File: src/rtl/seven_seg_pkg.sv
// Shared constants, slot-state type and helpers for the multiplexed 7-segment scan controller.
package seven_seg_pkg;

  localparam int unsigned BCD_W      = 4;
  localparam logic [3:0]  BCD_BLANK  = 4'hF;
  localparam int unsigned MAX_DIGITS = 8;

  typedef enum logic {
    SLOT_BLANK,
    SLOT_ON
  } slot_state_e;

  // Callers size-cast the result down to their own digit count.
  function automatic logic [MAX_DIGITS-1:0] digit_onehot(input int unsigned index);
    return MAX_DIGITS'(1) << index;
  endfunction

endpackage

File: src/rtl/seven_seg_scan_timer.sv
// Per-slot cycle counter: flags the last cycle of a slot and the anti-ghosting blank window.
module scan_timer #(
  parameter int unsigned REFRESH_DIV  = 50000,
  parameter int unsigned BLANK_CYCLES = 16
) (
  input  logic clk,
  input  logic rst_n,
  output logic slot_wrap,
  output logic in_blank
);

  localparam int unsigned CNT_W = $clog2(REFRESH_DIV);

  logic [CNT_W-1:0] cnt;

  assign slot_wrap = (cnt == CNT_W'(REFRESH_DIV - 1));
  assign in_blank  = (cnt < CNT_W'(BLANK_CYCLES));

  always_ff @(posedge clk or negedge rst_n) begin
    if (!rst_n) begin
      cnt <= '0;
    end else if (slot_wrap) begin
      cnt <= '0;
    end else begin
      cnt <= cnt + 1'b1;
    end
  end

endmodule

File: src/rtl/seven_seg_scan_ctrl.sv
// Time-multiplexed scan controller: rotates BCD digits onto one shared decoder with
// per-slot blanking, frame-synchronous data updates and optional leading-zero suppression.
module seven_seg_scan_ctrl
  import seven_seg_pkg::*;
#(
  parameter int unsigned NUM_DIGITS   = 4,
  parameter int unsigned REFRESH_DIV  = 50000,
  parameter int unsigned BLANK_CYCLES = 16
) (
  input  logic                      clk,
  input  logic                      rst_n,
  input  logic [4*NUM_DIGITS-1:0]   digits_in,
  input  logic [NUM_DIGITS-1:0]     dp_in,
  input  logic                      load,
  input  logic                      blank_leading,
  output logic [BCD_W-1:0]          bcd_out,
  output logic [NUM_DIGITS-1:0]     digit_en_out,
  output logic                      dp_out,
  output logic                      frame_done
);

  localparam int unsigned IDX_W = $clog2(NUM_DIGITS);

  logic                              slot_wrap;
  logic                              in_blank;
  logic                              frame_end;
  logic [IDX_W-1:0]                  idx;
  logic [NUM_DIGITS-1:0][BCD_W-1:0]  pending_digits;
  logic [NUM_DIGITS-1:0][BCD_W-1:0]  active_digits;
  logic [NUM_DIGITS-1:0]             pending_dp;
  logic [NUM_DIGITS-1:0]             active_dp;
  logic [NUM_DIGITS-1:1]             zero_from;
  logic [NUM_DIGITS-1:0]             suppress;
  slot_state_e                       slot_state;
  logic [BCD_W-1:0]                  bcd_nxt;
  logic [NUM_DIGITS-1:0]             en_nxt;
  logic                              dp_nxt;

  scan_timer #(
    .REFRESH_DIV  (REFRESH_DIV),
    .BLANK_CYCLES (BLANK_CYCLES)
  ) u_timer (
    .clk       (clk),
    .rst_n     (rst_n),
    .slot_wrap (slot_wrap),
    .in_blank  (in_blank)
  );

  assign frame_end = slot_wrap && (idx == IDX_W'(NUM_DIGITS - 1));

  always_ff @(posedge clk or negedge rst_n) begin
    if (!rst_n) begin
      idx <= '0;
    end else if (slot_wrap) begin
      idx <= (idx == IDX_W'(NUM_DIGITS - 1)) ? '0 : idx + 1'b1;
    end
  end

  // A load landing on the frame boundary bypasses pending so it is shown next frame.
  always_ff @(posedge clk or negedge rst_n) begin
    if (!rst_n) begin
      pending_digits <= '0;
      pending_dp     <= '0;
      active_digits  <= '0;
      active_dp      <= '0;
    end else begin
      if (load) begin
        pending_digits <= digits_in;
        pending_dp     <= dp_in;
      end
      if (frame_end) begin
        active_digits <= load ? digits_in : pending_digits;
        active_dp     <= load ? dp_in     : pending_dp;
      end
    end
  end

  // zero_from[k]: active digits k..NUM_DIGITS-1 are all zero.
  assign zero_from[NUM_DIGITS-1] = (active_digits[NUM_DIGITS-1] == '0);
  for (genvar k = 1; k < NUM_DIGITS - 1; k++) begin : g_zero
    assign zero_from[k] = (active_digits[k] == '0) && zero_from[k+1];
  end
  assign suppress = blank_leading ? {zero_from, 1'b0} : '0;

  always_comb begin
    slot_state = in_blank ? SLOT_BLANK : SLOT_ON;
    bcd_nxt    = suppress[idx] ? BCD_BLANK : active_digits[idx];
    dp_nxt     = active_dp[idx];
    en_nxt     = '0;
    if (slot_state == SLOT_ON) begin
      en_nxt = NUM_DIGITS'(digit_onehot(32'(idx)));
    end
  end

  always_ff @(posedge clk or negedge rst_n) begin
    if (!rst_n) begin
      bcd_out      <= '0;
      digit_en_out <= '0;
      dp_out       <= 1'b0;
      frame_done   <= 1'b0;
    end else begin
      bcd_out      <= bcd_nxt;
      digit_en_out <= en_nxt;
      dp_out       <= dp_nxt;
      frame_done   <= frame_end;
    end
  end

endmodule
File: config.mk
export PLATFORM = ihp-sg13g2
export DESIGN_NAME = seven_seg_scan_ctrl
export DESIGN_NICKNAME = d
export VERILOG_FILES = /design/src/rtl/seven_seg_pkg.sv /design/src/rtl/seven_seg_scan_timer.sv /design/src/rtl/seven_seg_scan_ctrl.sv
export SDC_FILE = /design/constraint.sdc
export NUM_CORES = 1
export LEC_CHECK = 0
export BUFFER_PORTS_ARGS = -buffer_cell sg13g2_buf_2
export CELL_PAD_IN_SITES_DETAIL_PLACEMENT = 1
export CELL_PAD_IN_SITES_GLOBAL_PLACEMENT = 2
export CORE_MARGIN = 17
export CORE_UTILIZATION = 45
export CTS_CLUSTER_DIAMETER = 120
export DETAILED_ROUTE_END_ITERATION = 12
export PLACE_DENSITY = 0.81
export SLEW_MARGIN = 25
export SYNTH_ARGS = -nofsm -noshare
export SYNTH_HDL_FRONTEND = slang
export SYNTH_SLANG_ARGS = --single-unit
File: constraint.sdc
create_clock -name clk -period 2.83 [get_ports clk]
set_input_delay 0.1415 -clock clk [delete_from_list [all_inputs] [get_ports clk]]
set_output_delay 0.1415 -clock clk [all_outputs]
set_load 0.02 [all_outputs]
==> run_results.csv <==
group,metric,value,unit
status,status,"finished, violations left",
status,failed_checks,"fanout limit",
clock_tree,clk_root_buffer_cell,"sg13g2_buf_4",
routing,routed-via-count,1673,
floorplan,std_cell_rows,27,
grt,gr-total-overflow,0,
timing,worstMarginPinSlew,0.336,ns
cells_and_area,n_fill_cell,624,
timing,fmax,0.621,GHz
floorplan,placeableCoreArea,0.0108,mm^2
synthesis,syn_nets,220,
synthesis,mappedNetlistArea,0.00513,mm^2
power,reg_power_share,63.5,%
worst_hold_path,hold_class,"input port to register",
cells_and_area,flow.area_growth_from_synthesis,17.0,%
worst_setup_path,criticalPathCategory,"register to register",
cells_and_area,multi_input_area,0.00168,mm^2
floorplan,tapcell.inserted,0,
clock_tree,clkSlewWorstSetupHoldPaths,0.03,ns
power,portion_of_total_power_attributed_to_the_clock_network,33.7,%
grt,gr-usage-all-layers,5.60,%
floorplan,die_area,0.0198,mm^2
power,totalPowerFinal,0.00208,W
power,power.density,346,mW/mm^2
cells_and_area,sequential_cell_area,0.00333,mm^2
cells_and_area,final_layout_size_suffix_gt1_share,19.0,%
routing,route.detailed.wl_per_inst,27.7,um
worst_setup_path,cp.arrival,1.82,ns
clock_tree,cts.repair.resized,0,
timing,finalHoldViolations,0,
worst_hold_path,hold-path-endpoint,"pending_dp[2]$_DFF_PN0_",
timing,fin_worst_skew,0.00583,ns
timing,final-setup-viol-count,0,
worst_setup_path,rr_startpoint,"u_timer.cnt[0]$_DFF_PN0_",
routing,avgViaCountPerCell,6.13,
timing,post-route-min-period,1.61,ns
clock_tree,tritoncts.num_buffers,17,
power,p_sw,0.000295,W
timing,final-max-slew-violation-count,0,
cells_and_area,num-nets-final,287,
worst_setup_path,reg2regPathDepth,5,
place,buffer_ports.inserted,33,
clock_tree,max-clock-path-buffers,2,
clock_tree,ctsHoldBuffers,0,
clock_tree,post-cts-setup-buffer-count,0,
timing,relSlewSlack,86.6,%
worst_hold_path,worst_hold_startpoint,"dp_in[2]",
grt,grt_pass1_vias,1844,
clock_tree,tritoncts,"done",
grt,first_pass_grt_wire_length,12.0,mm
cells_and_area,inserted_diodes,0,
timing,worst_hold_slack_after_final_layout,0.0189,ns
worst_setup_path,timing.critical_path.required,3.04,ns
worst_setup_path,critical_path.reg2reg.endpoint,"active_dp[2]$_DFFE_PN0P_",
cells_and_area,final_cell_count_no_fill,273,
synthesis,synth.distinct_cells,21,
worst_setup_path,worstSetupStartpointType,"register",
routing,detail_route.wirelength,7.57,mm
clock_tree,max_h_tree_level,4,
grt,grt_antenna_before_repair,0,
synthesis,synth_warnings,1,
clock_tree,numClockSinks,68,
power,swShare,14.2,%
floorplan,io_pins,34,
place,post-dp-hpwl,5.62,mm
timing,unrepaired_setup_endpoints_after_global_routing,"no",
place,dpl.cell_count,238,
timing,finalCritPeriodShare,56.9,%
synthesis,seq_cells_post_synth,68,
clock_tree,insertion_delay_of_the_later_clocked_pin_in_the_worst_skew_pair,0.33,ns
power,p_leak,320,nW
timing,drv_fanout,1,
floorplan,die_w,141,um
power,vdd_ir_drop_max,0.00266,V
floorplan,chipHeight,141,um
power,share_comb_of_total_power,2.9,%
routing,firstDrtPassIters,4,
worst_setup_path,crit_path_end_kind,"register",
place,final_replace_weighted_congestion,0.455,
grt,grt_max_degree,17,
synthesis,ys_seq_area_share,64.9,%
synthesis,synthesis.instances,196,
power,internal-power,0.00179,W
routing,final_antenna_net_count,0,
worst_setup_path,critical_path.max_fanout,8,
worst_hold_path,hold_path_depth,2,
floorplan,initial_utilization,47.4,%
synthesis,avgSynthCellArea,26.2,um^2
routing,drt_iter0_drc,67,
run,cap_violations,0,
timing,finalSetupTns,0,ns
routing,drc,0,
worst_setup_path,ff2ff_setup_slack,1.22,ns
synth_stat cells:
cell type	count	area share (%)
sg13g2_nand4_1	4	0.85
sg13g2_buf_8	3	1.4
sg13g2_or2_1	4	0.71
sg13g2_a21oi_1	1	0.18
sg13g2_or4_1	1	0.28
sg13g2_and4_1	3	0.85
sg13g2_mux2_1	40	14
sg13g2_xor2_1	4	1.1
sg13g2_nor4_1	7	1.5
sg13g2_inv_1	4	0.42
sg13g2_nor3_2	1	0.32
sg13g2_nor2_1	8	1.1
sg13g2_o21ai_1	1	0.18
sg13g2_dfrbpq_1	68	65
sg13g2_nand2_1	9	1.3
sg13g2_nor3_1	9	1.6
sg13g2_xnor2_1	13	3.7
sg13g2_buf_1	4	0.57
sg13g2_nor2_2	1	0.21
sg13g2_mux4_1	5	3.7
sg13g2_nand3_1	6	1.1
per-layer routing:
metal   global-route usage (%)  vias to the layer above  wire (um)
Metal1                       -                      902          -
Metal2                    14.5                      767       4390
Metal3                    8.61                        4       3180
Metal4                       0                        0          4
Metal5                       0                        -          0
worst max-delay path, cell delays in order, from the launching register on:
cell             delay, ns
sg13g2_dfrbpq_1       0.23
sg13g2_and4_1         0.26
sg13g2_nand3_1        0.22
sg13g2_nor3_2         0.30
sg13g2_buf_1          0.27
sg13g2_mux2_1         0.22
how the worst max path moves through the flow:
stage	startpoint	endpoint	slack, ns
global route	u_timer.cnt[0]$_DFF_PN0_	active_dp[2]$_DFFE_PN0P_	1.06
detailed placement	u_timer.cnt[0]$_DFF_PN0_	active_dp[2]$_DFFE_PN0P_	1.22
global placement	u_timer.cnt[0]$_DFF_PN0_	active_dp[0]$_DFFE_PN0P_	1.31
floorplan	u_timer.cnt[0]$_DFF_PN0_	active_digits[0]$_DFFE_PN0P_	1.65
finish	u_timer.cnt[0]$_DFF_PN0_	active_dp[2]$_DFFE_PN0P_	1.22
CTS	u_timer.cnt[0]$_DFF_PN0_	active_dp[2]$_DFFE_PN0P_	1.20
sequential cells by signal (all words and copies together) (netlist names):
signal and flops:
idx 2, bcd_out 4, u_timer.cnt 16, pending_dp 4, active_dp 4, digit_en_out 4
frame_done 1, active_digits 16, pending_digits 16, dp_out 1
layout make-up:
type,instances,area share (%)
timing repair buffer,55,8.55
clock inverter,12,1.09
multi-input combinational,117,28.0
inverter,4,0.363
sequential,68,55.5
clock buffer,17,6.53
metrics by stage:
step / setup WS [ns] / utilization [%] / instance area, um^2
2_1_floorplan: 1.65 / - / 5130
3_3_place_gp: 1.31 / 50.3 / 5450
3_5_place_dp: 1.22 / 50.3 / 5450
4_1_cts: 1.20 / 54.6 / 5910
5_1_grt: 1.06 / 55.5 / 6010
6_report: 1.22 / 55.5 / 6010
power by group through the flow:
| stage | logic (W) | registers, W | clock network [W] |
|---|---|---|---|
| 3_5_place_dp | 0.0000557 | 0.00133 | 0 |
| 2_1_floorplan | 0.0000242 | 0.00133 | 0 |
| 6_report | 0.0000603 | 0.00132 | 0.000700 |
| 4_1_cts | 0.0000567 | 0.00132 | 0.000713 |
| 3_3_place_gp | 0.0000559 | 0.00133 | 0 |
| 5_1_grt | 0.0000666 | 0.00132 | 0.000757 |
layout by cell type (no fill, tap or decap):
master,count
sg13g2_nor2_1,8
sg13g2_dlygate4sd3_1,6
sg13g2_nand3_1,6
sg13g2_or4_1,1
sg13g2_or2_1,4
sg13g2_buf_1,16
sg13g2_nor3_1,9
sg13g2_mux2_1,40
sg13g2_xnor2_1,13
sg13g2_mux4_1,5
sg13g2_nor4_1,7
sg13g2_nand4_1,4
sg13g2_o21ai_1,1
sg13g2_dfrbpq_1,68
sg13g2_inv_1,16
sg13g2_nor2_2,1
sg13g2_nor3_2,1
sg13g2_buf_2,33
sg13g2_a21oi_1,1
sg13g2_buf_8,16
sg13g2_nand2_1,9
sg13g2_and4_1,3
sg13g2_xor2_1,4
sg13g2_buf_4,1
kinds of logic after synthesis:
family	synth area share, %
simple gates	9.75
mux	17.8
flops	64.9
xor+xnor	4.81
compound gates	0.353
buf+inv	2.37
(Power assumes the default switching activity.)
